## config.mk

```make
export PLATFORM = ihp-sg13g2
export DESIGN_NAME = bus_cycle_controller
export DESIGN_NICKNAME = d
export VERILOG_FILES = /design/src/rtl/bus_cycle_controller.sv
export SDC_FILE = /design/constraint.sdc
export NUM_CORES = 1
export LEC_CHECK = 0
export BUFFER_PORTS_ARGS = -buffer_cell sg13g2_buf_4
export CORE_MARGIN = 22
export CORE_UTILIZATION = 25
export DETAILED_ROUTE_END_ITERATION = 12
export PLACE_DENSITY_LB_ADDON = 0.3
export SETUP_SLACK_MARGIN = 0.5
export SLEW_MARGIN = 40
export SYNTH_ARGS = -nofsm -noshare
export SYNTH_HDL_FRONTEND = slang
export SYNTH_SLANG_ARGS = --single-unit
```

## constraint.sdc

```tcl
create_clock -name CLK -period 1.52 [get_ports CLK]
set_clock_uncertainty 0.05 [all_clocks]
set_input_delay 0.076 -clock CLK [delete_from_list [all_inputs] [get_ports CLK]]
set_output_delay 0.076 -clock CLK [all_outputs]
set_load 0.01 [all_outputs]
```

## src/rtl/bus_cycle_controller.sv

```systemverilog
// 68000-style asynchronous bus-cycle engine: turns byte/word/long transfer
// requests into strobed bus cycles terminated by DTACK, BERR or a watchdog.
module bus_cycle_controller #(
    parameter int ADDR_WIDTH = 23,
    parameter int TIMEOUT    = 255
) (
    input  logic                  CLK,
    input  logic                  RESET,
    input  logic                  req,
    input  logic                  req_write,
    input  logic [1:0]            req_size,
    input  logic [ADDR_WIDTH:0]   req_addr,
    input  logic [31:0]           req_wdata,
    output logic                  busy,
    output logic                  done,
    output logic                  berr_err,
    output logic                  addr_err,
    output logic [31:0]           rdata,
    output logic [ADDR_WIDTH-1:0] A,
    output logic                  AS,
    output logic                  UDS,
    output logic                  LDS,
    output logic                  RW,
    output logic [15:0]           D_out,
    output logic                  D_oe,
    input  logic [15:0]           D_in,
    input  logic                  DTACK,
    input  logic                  BERR
);
    localparam int WD_W = (TIMEOUT > 1) ? $clog2(TIMEOUT + 1) : 1;
    localparam logic [WD_W-1:0] WD_LIMIT = WD_W'(TIMEOUT);

    typedef enum logic [1:0] {
        S_IDLE,
        S_ASSERT,
        S_WAIT,
        S_RELEASE
    } state_t;

    state_t                state_q, state_d;
    logic [ADDR_WIDTH-1:0] a_q, a_d;
    logic                  as_q, as_d;
    logic                  uds_q, uds_d;
    logic                  lds_q, lds_d;
    logic                  rw_q, rw_d;
    logic [15:0]           dout_q, dout_d;
    logic                  doe_q, doe_d;
    logic                  busy_q, busy_d;
    logic                  done_q, done_d;
    logic                  berr_q, berr_d;
    logic                  aerr_q, aerr_d;
    logic [31:0]           rdata_q, rdata_d;
    logic [WD_W-1:0]       wd_q, wd_d;
    logic                  write_q, write_d;
    logic                  byte_q, byte_d;
    logic                  long_q, long_d;
    logic                  odd_q, odd_d;
    logic                  second_q, second_d;
    logic [31:0]           wdata_q, wdata_d;
    logic [15:0]           hi_q, hi_d;

    logic                  new_byte;
    logic                  new_long;
    logic [WD_W-1:0]       wd_inc;
    logic                  timeout_hit;
    logic [31:0]           read_result;

    // Returns {UDS, LDS}, active low: even byte on the upper lane.
    function automatic logic [1:0] lane_strobes(input logic is_byte, input logic odd);
        if (!is_byte) begin
            return 2'b00;
        end
        return odd ? 2'b10 : 2'b01;
    endfunction

    function automatic logic [15:0] bus_wdata(input logic is_byte, input logic is_long,
                                              input logic second, input logic [31:0] wd);
        if (is_byte) begin
            return {wd[7:0], wd[7:0]};
        end
        if (is_long && !second) begin
            return wd[31:16];
        end
        return wd[15:0];
    endfunction

    assign new_byte    = (req_size == 2'b00);
    assign new_long    = (req_size == 2'b10);
    assign wd_inc      = wd_q + WD_W'(1);
    assign timeout_hit = (TIMEOUT != 0) && (wd_inc == WD_LIMIT);

    always_comb begin
        read_result = {16'h0000, D_in};
        if (byte_q) begin
            read_result = {24'h000000, (odd_q ? D_in[7:0] : D_in[15:8])};
        end else if (long_q) begin
            read_result = {hi_q, D_in};
        end
    end

    always_comb begin
        state_d  = state_q;
        a_d      = a_q;
        as_d     = as_q;
        uds_d    = uds_q;
        lds_d    = lds_q;
        rw_d     = rw_q;
        dout_d   = dout_q;
        doe_d    = doe_q;
        busy_d   = busy_q;
        done_d   = 1'b0;
        berr_d   = 1'b0;
        aerr_d   = 1'b0;
        rdata_d  = rdata_q;
        wd_d     = wd_q;
        write_d  = write_q;
        byte_d   = byte_q;
        long_d   = long_q;
        odd_d    = odd_q;
        second_d = second_q;
        wdata_d  = wdata_q;
        hi_d     = hi_q;

        case (state_q)
            S_IDLE: begin
                if (req) begin
                    write_d  = req_write;
                    byte_d   = new_byte;
                    long_d   = new_long;
                    odd_d    = req_addr[0];
                    second_d = 1'b0;
                    wdata_d  = req_wdata;
                    busy_d   = 1'b1;
                    if (!new_byte && req_addr[0]) begin
                        // Misaligned word/long: report immediately, bus untouched.
                        state_d = S_RELEASE;
                        done_d  = 1'b1;
                        aerr_d  = 1'b1;
                    end else begin
                        state_d = S_ASSERT;
                        a_d     = req_addr[ADDR_WIDTH:1];
                        as_d    = 1'b0;
                        rw_d    = ~req_write;
                        if (req_write) begin
                            doe_d  = 1'b1;
                            dout_d = bus_wdata(new_byte, new_long, 1'b0, req_wdata);
                        end else begin
                            {uds_d, lds_d} = lane_strobes(new_byte, req_addr[0]);
                        end
                    end
                end
            end

            S_ASSERT: begin
                state_d = S_WAIT;
                wd_d    = '0;
                if (write_q) begin
                    {uds_d, lds_d} = lane_strobes(byte_q, odd_q);
                end
            end

            S_WAIT: begin
                if (BERR || DTACK || timeout_hit) begin
                    state_d = S_RELEASE;
                    as_d    = 1'b1;
                    uds_d   = 1'b1;
                    lds_d   = 1'b1;
                    doe_d   = 1'b0;
                    if (BERR || !DTACK) begin
                        done_d = 1'b1;
                        berr_d = 1'b1;
                    end else if (long_q && !second_q) begin
                        hi_d = D_in;
                    end else begin
                        done_d = 1'b1;
                        if (!write_q) begin
                            rdata_d = read_result;
                        end
                    end
                end else begin
                    wd_d = wd_inc;
                end
            end

            S_RELEASE: begin
                // No done pulse here means a clean first half of a long transfer.
                if (!done_q) begin
                    state_d  = S_ASSERT;
                    second_d = 1'b1;
                    a_d      = a_q + 1'b1;
                    as_d     = 1'b0;
                    if (write_q) begin
                        doe_d  = 1'b1;
                        dout_d = bus_wdata(byte_q, long_q, 1'b1, wdata_q);
                    end else begin
                        {uds_d, lds_d} = lane_strobes(byte_q, odd_q);
                    end
                end else begin
                    state_d = S_IDLE;
                    busy_d  = 1'b0;
                    rw_d    = 1'b1;
                end
            end

            default: begin
                state_d = S_IDLE;
            end
        endcase
    end

    always_ff @(posedge CLK) begin
        if (RESET) begin
            state_q  <= S_IDLE;
            a_q      <= '0;
            as_q     <= 1'b1;
            uds_q    <= 1'b1;
            lds_q    <= 1'b1;
            rw_q     <= 1'b1;
            dout_q   <= '0;
            doe_q    <= 1'b0;
            busy_q   <= 1'b0;
            done_q   <= 1'b0;
            berr_q   <= 1'b0;
            aerr_q   <= 1'b0;
            rdata_q  <= '0;
            wd_q     <= '0;
            write_q  <= 1'b0;
            byte_q   <= 1'b0;
            long_q   <= 1'b0;
            odd_q    <= 1'b0;
            second_q <= 1'b0;
            wdata_q  <= '0;
            hi_q     <= '0;
        end else begin
            state_q  <= state_d;
            a_q      <= a_d;
            as_q     <= as_d;
            uds_q    <= uds_d;
            lds_q    <= lds_d;
            rw_q     <= rw_d;
            dout_q   <= dout_d;
            doe_q    <= doe_d;
            busy_q   <= busy_d;
            done_q   <= done_d;
            berr_q   <= berr_d;
            aerr_q   <= aerr_d;
            rdata_q  <= rdata_d;
            wd_q     <= wd_d;
            write_q  <= write_d;
            byte_q   <= byte_d;
            long_q   <= long_d;
            odd_q    <= odd_d;
            second_q <= second_d;
            wdata_q  <= wdata_d;
            hi_q     <= hi_d;
        end
    end

    assign busy     = busy_q;
    assign done     = done_q;
    assign berr_err = berr_q;
    assign addr_err = aerr_q;
    assign rdata    = rdata_q;
    assign A        = a_q;
    assign AS       = as_q;
    assign UDS      = uds_q;
    assign LDS      = lds_q;
    assign RW       = rw_q;
    assign D_out    = dout_q;
    assign D_oe     = doe_q;

endmodule

```

## Yosys cells after proc, flatten, opt, wreduce, memory -nomap -nowiden

Index checks and enable logic that the tools add are counted.

| word-level totals | value |
|---|---|
| flip-flop bits (word level) | 127 |
| output and inout port bits | 80 |
| logic and storage cells | 176 |

| operators by class | value |
|---|---|
| add/sub/neg operators | 2 |
| equality and inequality tests | 16 |
| mux-type cells | 102 |
| bitwise gates (word level) | 7 |
| reductions and logical operators | 28 |

Operator list:

| operator | count |
|---|---|
| 16-bit two-way mux | 11 |
| 23-bit two-way mux | 3 |
| 32-bit two-way mux | 2 |
| 1-bit two-way mux | 62 |
| 23-bit one-hot mux with 2 select lines | 1 |
| 16-bit one-hot mux with 2 select lines | 1 |
| 23-bit by 1-bit adder with 23-bit output (second input constant) | 1 |
| 2-bit != test (second input constant) | 11 |
| 2-bit two-way mux | 10 |
| 8-bit two-way mux | 2 |
| 8-bit one-hot mux with 2 select lines | 1 |
| 7-bit AND reduction | 2 |
| 4-bit AND reduction | 3 |
| 5-bit AND reduction | 2 |
| 8-bit by 1-bit adder with 8-bit output (second input constant) | 1 |
| 8-bit == test (second input constant) | 1 |
| 1-bit one-hot mux with 2 select lines | 4 |
| 1-bit one-hot mux with 4 select lines | 2 |
| 2-bit one-hot mux with 4 select lines | 1 |
| 1-bit NOT | 7 |
| 2-bit == test (second input constant) | 3 |
| 1-bit one-hot mux with 3 select lines | 2 |
| 2-bit AND reduction | 3 |
| 3-bit AND reduction | 2 |
| 10 further kinds | 17 |

## Longest topological paths before layout

Gate-level depths: netlist (run 1).

| depth | value |
|---|---|
| word-level depth | 17 |
| gate-level depth with buffers | 10 |
| depth with buffers taken out | 5 |

## Worst setup path after synthesis (run 1)

Ideal clock, no wire load.

| path | value |
|---|---|
| path kind | reg-to-reg |
| start point | register a_q[13] (netlist: A[13]) |
| end point | register a_q[21] (netlist: A[21]) |
| arrival | 1094 ps |
| required time | 1351 ps |
| setup slack | 257 ps |
| stages on the path, launching flop included | 7 |
| path buffers | 1 |
| clock period less this slack | 1263 ps |
| path through | dfrbpq_1 -> and4_1 -> nand3_1 -> buf_2 -> nor4_2 -> mux2_1 -> a21o_1 |

| between the ends | value |
|---|---|
| word-level cells in the longest chain between the ends | 3 |

RTL lines:

| item | line | RTL |
|---|---|---|
| start: declaration | 41 | `logic [ADDR_WIDTH-1:0] a_q, a_d;` |
| start signal: assignment | 214 | `a_q <= '0;` |
| start signal: assignment | 236 | `a_q <= a_d;` |
| 23-bit by 1-bit adder with 23-bit output | 190 | `a_d = a_q + 1'b1;` |
| 23-bit two-way mux | 187 | `if (!done_q) begin` |
| 23-bit one-hot mux with 2 select lines | 124 | `case (state_q)` |

No other way between the ends. The select of a mux whose other input is x is not followed.
A chain may end at the register's enable or synchronous reset.

## Worst setup path in the final report (run 1)

| path | value |
|---|---|
| start point | register state_q[1] |
| end point | register dout_q[5] (netlist: D_out[5]) |

| between the ends | value |
|---|---|
| word-level cells in the longest chain between the ends | 3 |
| elaborated cells between the ends (all ways) | 10 |
| classes of those cells | 6 x eq/ne; 1 x mux; 3 x reduce/logical |

RTL lines:

| item | line | RTL |
|---|---|---|
| start: declaration | 40 | `state_t state_q, state_d;` |
| start signal: assignment | 235 | `state_q <= state_d;` |
| 2-bit == test or 2-bit logical NOT (tied branches) | 124 |  |
| 2-bit != test (no line) or 2-bit nonzero test (tied branches) | -- |  |
| 6-bit AND reduction (no line) | -- |  |
| end signal: assignment | 241 | `dout_q <= dout_d;` |
| end: declaration | 46 | `logic [15:0] dout_q, dout_d;` |

Several ways; a longest one is shown, not always the timed one.

==> flow_summary.toml, run 1 <==
[clock_tree]
clockBufferDepth = 3
cts_made_buffers = 49
cts_tree = "built"
path_clk_slew_ns = 0.03
clkLatencyLatePin_ns = 0.37
root_buffer = "buf_8"
h-tree-depth = 5
cts.sinks = 127

[routing]
drt_iter0_markers = 352
wire_per_inst_um = 26.56
num_vias = 7429
first_pass_iters = 4
wl_mm = 36.17
drc = 0
drtAntennaViolNets = 0
viasPerCell = 5.454

[floorplanning]
start_util = 0.2527
tapCellCount = 0
die_w_um = 272.8
die_h_um = 272.8
dieArea_um2 = 74440
design.core.area_um2 = 51820
ios = 160
row_count = 60

[critical_path]
arrival_ns = 1.50
worstSetupPathType = "register to register"
reg2regPathDepth = 9
critPathLaunchType = "register"
endpoint_kind = "register"
worst-path-max-fanout = 6
cp.required_ns = 1.71

[pwr]
vdd_drop_max_v = 0.01032
p_leak_nw = 2080
powerDensity_nw_per_um2 = 518.9

[timing]
slew-limit-headroom = 0.8978
rsz0062_at_grt = "true"
timing.fmax_ghz = 0.7632
slew_viol_final = 0
setup_violations = 0
finalHoldViolations = 0
fin_crit_sh = 0.8620
fanout_violations = 1
finalSetupTns_ns = 0
fin_crit_ns = 1.310
tightest_slew_ns = 0.2564

[yosys]
ys_seq_elements = 127
syn_area_per_cell_um2 = 15.97
syn_inst = 820
synth_cell_types = 35
yosys_warnings = 1
synth_ff_type = "dfrbpq_1"
netlist_area_um2 = 13090
yosysSeqAreaShare = 0.4752

[hold_path]
hold_depth = 5
hold_class = "input pin to register"

[finish]
fill_cells = 3167
n_antenna_cell = 0
area_growth_pct = 63.40
fin_nets = 1439
final_util = 0.4129
final_cell_mix = "buf_4 (169), tiehi (127), buf_1 (123), dfrbpq_1 (110), nand2_2 (80)"
final_common_cell = "buf_4"
drive_gt1_frac = 0.3634

[flow_run]
maxCapViolCount = 0

[global_route]
track_usage = 0.06358
overflow = 0
grt_max_degree = 17
antenna_found_initial = 0
grt_pass1_vias = 7710
grt_pass1_wl_mm = 54.17

[outcome]
violations = "max-fanout violations"
status = "complete, but fails checks"

[placement]
dp.final_hpwl_mm = 26.51
port_buffers = 159
gp_congestion = 0.5335
==> path summary, 6_finish.rpt <==
check | startpoint | to | slack [ns]
max | state_q[1] | D_out[5] | 0.21
min reg2reg | hi_q[1] | hi_q[1] | 0.24
max reg2reg | state_q[1] | D_out[5] | 0.21
min | req_write | RW | 0.06
==> worst max-delay path, stage by stage (launching register included) <==
cell and delay, ns:
dfrbpq_2 0.20, buf_2 0.09, nor2_2 0.09, a22oi_1 0.12, buf_1 0.09, buf_1 0.06
or3_2 0.27, buf_8 0.12, nand2_2 0.04, a21oi_2 0.05
==> synth_stat cells (2+ instances only) <==
cell type | n | share of area
or3_1 | 5 | 0.0049
a21oi_2 | 10 | 0.011
a21oi_1 | 103 | 0.071
and4_1 | 6 | 0.0067
nand2_1 | 148 | 0.082
a22oi_1 | 15 | 0.012
buf_1 | 45 | 0.025
nand3b_1 | 9 | 0.0087
buf_2 | 11 | 0.0076
or4_1 | 4 | 0.0044
nor2b_1 | 13 | 0.0090
a21o_1 | 8 | 0.0078
mux2_1 | 49 | 0.068
nand2b_1 | 23 | 0.016
nor3_1 | 23 | 0.016
and2_1 | 10 | 0.0069
nand2_2 | 11 | 0.0091
a221oi_1 | 5 | 0.0055
or2_1 | 6 | 0.0042
buf_4 | 3 | 0.0033
nor2_2 | 4 | 0.0033
nand4_1 | 13 | 0.011
o21ai_1 | 52 | 0.036
inv_1 | 15 | 0.0062
nor4_2 | 4 | 0.0067
buf_8 | 10 | 0.018
xnor2_1 | 3 | 0.0033
nor2_1 | 43 | 0.024
dfrbpq_1 | 127 | 0.48
buf_16 | 2 | 0.0069
nand3_1 | 28 | 0.019
nor4_1 | 9 | 0.0075
==> kinds of logic (layout without fill, tap and decap cells) <==
group	after synthesis	count (layout)	synth area share
AND/OR/NAND/NOR	361	361	0.2417
AO/OA/AOI/OAI	193	193	0.1442
flip-flops	127	127	0.4752
buffers and inverters	86	502	0.06708
multiplexers	49	49	0.06791
XOR/XNOR	3	3	0.003326
other	1	127	0.0005543
==> stage by stage <==
step	instances	hold slack, ns	power (mW)	cell area (um2)	worst slack [ns]
floorplan	946	0.1318	5.689	14180	0.3259
global placement	1134	0.2038	6.186	16430	0.1053
detailed placement	1134	0.2056	6.187	16430	0.08057
CTS	1328	0.03102	11.05	20600	0.2987
global route	1362	0.05390	11.51	21390	0.1735
finish	1362	0.06150	11.10	21390	0.2097
==> power breakdown <==
part,total (mW),internal [mW],switching (mW)
Combinational,1.75,0.959,0.789
Clock,4.43,3.15,1.29
Sequential,4.92,4.81,0.114
==> routing by layer <==
layer | global-route usage | routed length, um | up-vias
Metal1 | - | - | 3894
Metal2 | 0.1594 | 19890 | 3394
Metal3 | 0.1004 | 15490 | 141
Metal4 | 0.0008219 | 797 | 0
Metal5 | 0 | 0 | -
==> cell type report <==
class                      instances  area, um2  area share
tie                              127      921.7     0.04308
multi-input combinational        606       6639      0.3103
clock buffer                      53       1533     0.07166
sequential                       127       6252      0.2923
clock inverter                     1      5.443   0.0002544
timing repair buffer             433       5960      0.2786
inverter                          15      81.65    0.003816
==> sequential cells by signal (all words and copies together) (netlist names), 2 cells and up <==
register,count
D_out,16
rdata,32
state_q,2
wdata_q,16
hi_q,16
wd_q,8
A,23
==> repair_timing <==
action                                 in CTS  in global routing
gates resized for setup                   162                110
setup endpoints to repair                 126                128
endpoints found under the hold margin      81                  0
cloned                                      0                  0
setup buffers                              78                 34
pin swaps                                  76                 85
hold buffers                               62                  0
Power figures use the tool's default switching activity.
==> run 2, diff against run 1 <==
--- a/config.mk
+++ b/config.mk
@@ -5,6 +5,7 @@
 export SDC_FILE = /design/constraint.sdc
 export NUM_CORES = 1
 export LEC_CHECK = 0
+export ABC_AREA = 1
 export BUFFER_PORTS_ARGS = -buffer_cell sg13g2_buf_4
 export CORE_MARGIN = 22
 export CORE_UTILIZATION = 25
==> run 2 against run 1 <==
The flow finishes with violations (max-fanout violations, negative setup slack). Cell count fell by 2.6%. Register-to-register slack got worse by 0.36 ns. First-iteration DRC count fell by 15%. Count of clock-buffer cells in the layout fell by 1. Routed wire length fell by 8.1%. Synthesized area fell by 9.4%. Die area fell by 7.9%. Sequential cell count did not move. Critical endpoint is now wd_q[3]. Largest power group unchanged.
==> flow_summary.toml, run 2 <==
[timing]
fanout_violations = 1
fin_crit_ns = 1.668
tightest_slew_ns = 0.3573
setup_violations = 23
slew-limit-headroom = 0.8575
fin_ws_ns = -0.1475
timing.fmax_ghz = 0.5997
rsz0062_at_grt = "true"
whs_ns = 0.02042
slew_viol_final = 0
finalHoldViolations = 0
fin_crit_sh = 1.097

[floorplanning]
start_util = 0.2532
die_w_um = 261.8
tapCellCount = 0
row_count = 57
ios = 160
die_h_um = 261.8
dieArea_um2 = 68560
design.core.area_um2 = 46850

[pwr]
powerDensity_nw_per_um2 = 544.3
vdd_drop_max_v = 0.009384
total_power_mw = 11.33
p_leak_nw = 1827

[clock_tree]
cts_tree = "built"
cts_made_buffers = 49
clockBufferDepth = 3
clkLatencyLatePin_ns = 0.37
path_clk_slew_ns = 0.02
h-tree-depth = 5
cts.sinks = 127
root_buffer = "buf_8"

[critical_path]
critPathLaunchType = "register"
endpoint_kind = "register"
rr_startpoint = "wd_q[1]"
cp.required_ns = 1.71
worst-path-max-fanout = 3
cpPeakStageDelay_ns = 0.18
arrival_ns = 1.86
cpMaxStageDelayCell = "dfrbpq_2"
worstSetupPathType = "register to register"
critical_path.cell_chain = "nand2_2, nor2b_2, nand2_2, buf_1, buf_1, buf_2, buf_2, buf_2, buf_2, buf_1, buf_1, buf_1, buf_1, buf_2, buf_1, buf_2, buf_2, a21oi_2, nor3_1"
r2r_slack_ns = -0.15
r2r_end = "wd_q[3]"
cp.buffers_inverters = 14
critPathTopFamily = "buffers and inverters"
reg2regPathDepth = 19

[hold_path]
hold_class = "input pin to register"
hold_depth = 5
holdPathEnd = "D_out[10]"
min_from = "req_wdata[26]"

[finish]
fill_cells = 2735
final_util = 0.4443
design_area_um2 = 20810
largest_register_ffs = 32
final_cell_mix = "buf_4 (160), tiehi (127), dfrbpq_1 (120), buf_1 (119), a21oi_1 (110)"
register_area_um2 = 6234
fin_nets = 1405
area_growth_pct = 75.44
multi_input_area_um2 = 5378
n_antenna_cell = 0
final_common_cell = "buf_4"
drive_gt1_frac = 0.3233

[routing]
first_pass_iters = 4
wire_per_inst_um = 25.06
drt_iter0_markers = 298
viasPerCell = 5.226
drc = 0
drtAntennaViolNets = 0
num_vias = 6935
wl_mm = 33.26

[yosys]
synth_common_cells = "a21oi_1 (160), dfrbpq_1 (127), o21ai_1 (90)"
synth_cell_types = 32
yosysTopAreaCell = "dfrbpq_1"
syn_inst = 782
synth_area_leaders = "dfrbpq_1 (52%), a21oi_1 (12%), o21ai_1 (6.9%)"
ys_seq_elements = 127
synth_top_cell_area_share = 0.5244
yosysSeqAreaShare = 0.5244
synth_ff_type = "dfrbpq_1"
synth.most_common_cell = "a21oi_1"
netlist_area_um2 = 11860
syn_area_per_cell_um2 = 15.17
yosys_warnings = 1

[flow_run]
maxCapViolCount = 0

[global_route]
grt_pass1_vias = 7284
track_usage = 0.06372
antenna_found_initial = 0
overflow = 0
grt_pass1_wl_mm = 50.15
grt_max_degree = 17

[outcome]
violations = "max-fanout violations, negative setup slack"
status = "complete, but fails checks"

[placement]
port_buffers = 159
pre_cts_ws_ns = -0.07579
placed_area_um2 = 15670
dp.final_hpwl_mm = 24.16
gp_congestion = 0.5576
==> run 2: cell count changes after synthesis, moves of 9 or more <==
cell / delta
nand2_2: -10
nor2_1: +10
nand2b_1: -9
o21ai_1: +38
inv_1: +61
nand4_1: -9
nor3_1: +14
nand2_1: -65
buf_8: -10
mux2_1: -41
and2_1: -10
a21oi_1: +57
==> run 2: logic make-up (layout without fill, tap and decap cells) <==
family / count (synthesis) / count (layout) / synth area share
compound gates: 275 / 275 / 0.2177
other cells: 1 / 127 / 0.0006117
flops: 127 / 127 / 0.5244
xor+xnor: 7 / 7 / 0.008564
simple gates: 234 / 234 / 0.1632
buf+inv: 130 / 549 / 0.07326
mux: 8 / 8 / 0.01223
==> run 2: worst max-delay path by stage <==
stage	startpoint	endpoint	slack (ns)	cells past startpoint
floorplan	A[0]	A[22]	-0.09	12
global placement	A[2]	A[22]	-0.06	11
detailed placement	A[2]	A[21]	-0.08	10
CTS	A[2]	A[21]	-0.07	10
global route	wd_q[1]	wd_q[3]	-0.23	19
finish	wd_q[1]	wd_q[3]	-0.15	19
==> run 2: tightest hold or removal path: cells and delay by family <==
kind / cells / cell delay (ns)
compound gates: 2 / 0.16
buf+inv: 1 / 0.06
simple gates: 2 / 0.12
==> run 2: what timing repair did <==
action                     in CTS  in global routing
resized for setup             185                 61
hold buffers                   71                  0
setup endpoints to repair     120                126
pin swaps                      44                 32
hold endpoints to repair       91                  0
setup buffers                  64                 15
==> run 2: cell type report <==
type,count,area share
Clock buffer,52,0.07331
Clock inverter,1,0.0002615
Inverter,77,0.02380
Multi-Input combinational cell,524,0.2584
Sequential cell,127,0.2995
Tie cell,127,0.04428
Timing Repair Buffer,419,0.3005
==> run 2: report_power, final <==
group          internal [mW]  switching [mW]
registers               4.89           0.116
clock network           3.14            1.29
logic                   1.02           0.865
==> run 2: routing by layer <==
| layer | GRT usage | up-vias | wire [um] |
|---|---|---|---|
| Metal4 | 0.0003803 | 0 | 629 |
| Metal1 | - | 3734 | - |
| Metal3 | 0.1051 | 119 | 14880 |
| Metal5 | 0 | - | 0 |
| Metal2 | 0.1545 | 3082 | 17750 |
==> run 2: metrics by stage <==
step	std cells	setup TNS, ns
after floorplan	908	-0.3274
after global placement	1124	-0.1954
after detailed placement	1124	-0.5828
after CTS	1312	-0.2900
after global routing	1327	-5.073
final	1327	-1.133
==> run 3, diff against run 2 <==
--- a/config.mk
+++ b/config.mk
@@ -8,7 +8,7 @@
 export ABC_AREA = 1
 export BUFFER_PORTS_ARGS = -buffer_cell sg13g2_buf_4
 export CORE_MARGIN = 22
-export CORE_UTILIZATION = 25
+export CORE_UTILIZATION = 55
 export DETAILED_ROUTE_END_ITERATION = 12
 export PLACE_DENSITY_LB_ADDON = 0.3
 export SETUP_SLACK_MARGIN = 0.5
==> run 3 against run 2 <==
Synthesized area did not move. The flow now stops in 5_1_grt. Synthesized cell count did not move.
==> flow_summary.toml, run 3 <==
[outcome]
status = "did not finish"
failing_step = "5_1_grt"
stop_error = "[ERROR DPL-0038] Utilization greater than 100%, impossible to legalize"

[floorplanning]
die_h_um = 190.9
ios = 160
row_count = 38
start_util = 0.5642
die_w_um = 190.9

[yosys]
ys_seq_elements = 127
synth_mux_area_frac = 0.01223
synth_area_leaders = "dfrbpq_1 (52%), a21oi_1 (12%), o21ai_1 (6.9%)"
synth_comb_area_leader = "compound AO/OA/AOI/OAI gates"
synth_xor_area_frac = 0.008564
netlist_area_um2 = 11860
synth.most_common_cell = "a21oi_1"
yosys_warnings = 1
syn_inst = 782
synth_cell_types = 32
yosysTopAreaCell = "dfrbpq_1"
synth_compound_area_frac = 0.2177
synth_top_cell_area_share = 0.5244
yosysSeqAreaShare = 0.5244
syn_area_per_cell_um2 = 15.17
synth_common_cells = "a21oi_1 (160), dfrbpq_1 (127), o21ai_1 (90)"
synth_ff_type = "dfrbpq_1"
synthSimpleGateAreaFrac = 0.1632

[clock_tree]
root_buffer = "buf_8"
h-tree-depth = 5
cts_made_buffers = 49
cts.sinks = 127
clockBufferDepth = 3

[placement]
pre_cts_ws_ns = -0.1180
gp_congestion = 0.5722
port_buffers = 159
placed_area_um2 = 15580
dp.final_hpwl_mm = 22.59
post-place-cells = 1121

[timing]
worstEndpointGrtRepair = "A[21]$_SDFFE_PP0P_/D"
endpoint_type = "register data pin"

[global_route]
grt_max_degree = 17
run 3: cell counts after synthesis:
Identical to the previous run, type by type.
run 3: cells by family after synthesis:
kind of cell / after synthesis
simple gates: 234
compound gates: 275
buf+inv: 130
xor+xnor: 7
flops: 127
mux: 8
other cells: 1
run 3: per-stage QoR:
stage	setup TNS [ns]	hold slack, ns	utilization
after detailed placement	-1.102	0.1776	0.7410
after global placement	-0.08284	0.1740	0.7410
after floorplan	-0.3274	0.1365	-
after CTS	-0.9594	0.005912	0.9679
run 3: timing repair:
action                                  4_1_cts
setup buffers                                75
resized for setup                           238
endpoints found under the setup margin      123
pin swaps                                    64
hold buffers                                 63
endpoints found under the hold margin        80
==> run 4, diff against run 3 <==
--- a/config.mk
+++ b/config.mk
@@ -8,10 +8,9 @@
 export ABC_AREA = 1
 export BUFFER_PORTS_ARGS = -buffer_cell sg13g2_buf_4
 export CORE_MARGIN = 22
-export CORE_UTILIZATION = 55
+export CORE_UTILIZATION = 40
 export DETAILED_ROUTE_END_ITERATION = 12
-export PLACE_DENSITY_LB_ADDON = 0.3
-export SETUP_SLACK_MARGIN = 0.5
+export PLACE_DENSITY_LB_ADDON = 0.15
 export SLEW_MARGIN = 40
 export SYNTH_ARGS = -nofsm -noshare
 export SYNTH_HDL_FRONTEND = slang
==> run 4 against run 3 <==
The flow now finishes, with violations (max-fanout violations, negative setup slack).
==> flow_summary.toml, run 4 (synthesized netlist as in run 2, its figures left out) <==
[finish]
register_area_um2 = 6231
multi_input_area_um2 = 4919
design_area_um2 = 18850
area_growth_pct = 58.89
fill_cells = 1516
largest_register_ffs = 32
stdcell_count = 1286
drive_gt1_frac = 0.2247
fin_nets = 1366
final_cell_mix = "buf_4 (161), a21oi_1 (148), tiehi (127), dfrbpq_1 (122), buf_1 (121)"
final_common_cell = "buf_4"
n_antenna_cell = 0

[critical_path]
r2r_end = "A[21]"
cp.required_ns = 1.71
cpMaxStageDelayCell = "nor3_2"
critical_path.cell_chain = "nand3_1, nor3_2, nand4_1, buf_2, nor3_2, nand4_1, nor3_2, a21oi_1, nand3b_1, nand2b_1, a21oi_2"
endpoint_kind = "register"
rr_startpoint = "A[2]"
worst-path-max-fanout = 6
worstSetupPathType = "register to register"
path_common_cell = "nor3_2"
arrival_ns = 1.80
critPathLaunchType = "register"
cpPeakStageDelay_ns = 0.21
startpoint = "A[2]"
reg2regPathDepth = 11
r2r_slack_ns = -0.09

[timing]
tightest_slew_ns = 0.3964
slew_viol_final = 0
slew-limit-headroom = 0.8419
setup_violations = 8
rsz0062_at_grt = "true"
fanout_violations = 1
finalSetupTns_ns = -0.3402
fin_ws_ns = -0.09245
fin_crit_ns = 1.612
timing.fmax_ghz = 0.6202
finalHoldViolations = 0
fin_crit_sh = 1.061

[global_route]
overflow = 0
grt_max_degree = 17
grt_pass1_vias = 7086
grt_pass1_wl_mm = 46.38
track_usage = 0.08475
antenna_found_initial = 0

[routing]
wire_per_inst_um = 23.26
wl_metal2_mm = 15.82
wl_mm = 29.91
num_vias = 6700
wl_metal3_mm = 13.46
viasPerCell = 5.210
wl_metal4_um = 632
drtAntennaViolNets = 0
drt_iter0_markers = 341
first_pass_iters = 4
routed.top_layer = "Metal4"
drc = 0

[floorplanning]
dieArea_um2 = 46750
design.core.area_um2 = 29230
ios = 160
tapCellCount = 0
row_count = 45
die_h_um = 216.2
die_w_um = 216.2
start_util = 0.4059

[placement]
post-place-cells = 1143
port_buffers = 159
placed_area_um2 = 15680
pre_cts_ws_ns = -0.1033
dp.final_hpwl_mm = 22.61
gp_congestion = 0.5581

[clock_tree]
cts_made_buffers = 49
clockBufferDepth = 3
cts.sinks = 127
root_buffer = "buf_8"
h-tree-depth = 5
clkLatencyLatePin_ns = 0.37
path_clk_slew_ns = 0.02
cts_tree = "built"

[hold_path]
hold_depth = 5
min_from = "req_wdata[30]"
holdPathEnd = "D_out[14]"
hold_class = "input pin to register"

[pwr]
vdd_drop_max_v = 0.01074
powerDensity_nw_per_um2 = 574.7
p_leak_nw = 800.4

[flow_run]
maxCapViolCount = 0

[outcome]
status = "complete, but fails checks"
violations = "max-fanout violations, negative setup slack"
==> run 4: cell type report <==
cell class,instances,share of cell area
Clock inverter,1,0.0002887
Clock buffer,50,0.08017
Sequential cell,127,0.3305
Inverter,77,0.02329
Multi-Input combinational cell,524,0.2609
Timing Repair Buffer,380,0.2559
Tie cell,127,0.04889
==> run 4: through the flow <==
| step | utilization | power [mW] | hold WS (ns) |
|---|---|---|---|
| 6_report | 0.6449 | 10.83 | 0.01552 |
| 5_1_grt | 0.6449 | 11.23 | 0.02844 |
| 4_1_cts | 0.6336 | 10.83 | 0.003267 |
| 3_5_place_dp | 0.5363 | 6.284 | 0.1955 |
| 3_3_place_gp | 0.5363 | 6.273 | 0.1903 |
| 2_1_floorplan | - | 5.624 | 0.1365 |
==> run 4: timing repair <==
item                                   4_1_cts  5_1_grt
cloned                                       0        0
pin swaps                                    6       19
setup buffers                                9       12
hold buffers                                75        0
setup endpoints to repair                   40       70
gates resized for setup                     11       49
endpoints found under the hold margin       93        0
==> run 4: where the power goes <==
group          switching, mW  internal (mW)
Clock                   1.28           3.12
Sequential             0.107           4.89
Combinational          0.726          0.705
==> run 4: metal layers <==
layer,global-route usage,up-vias
Metal1,-,3639
Metal2,0.2081,2971
Metal3,0.1372,90
Metal4,0.001594,0
Metal5,0,-
==> run 4: worst max path at each step <==
| stage | slack, ns | to | depth (start not counted) |
|---|---|---|---|
| after global placement | -0.07 | A[22] | 12 |
| final | -0.09 | A[21] | 11 |
| after CTS | -0.10 | A[21] | 11 |
| after global routing | -0.22 | A[21] | 11 |
| after floorplan | -0.09 | A[22] | 12 |
| after detailed placement | -0.10 | A[21] | 11 |
==> run 4: worst max-delay path, delay by kind of cell (launching register included) <==
kind,cells,cell delay (ns)
AOI/OAI and AO/OA,2,0.16
buffers and inverters,1,0.11
DFF,1,0.18
and+or+nand+nor,8,0.97
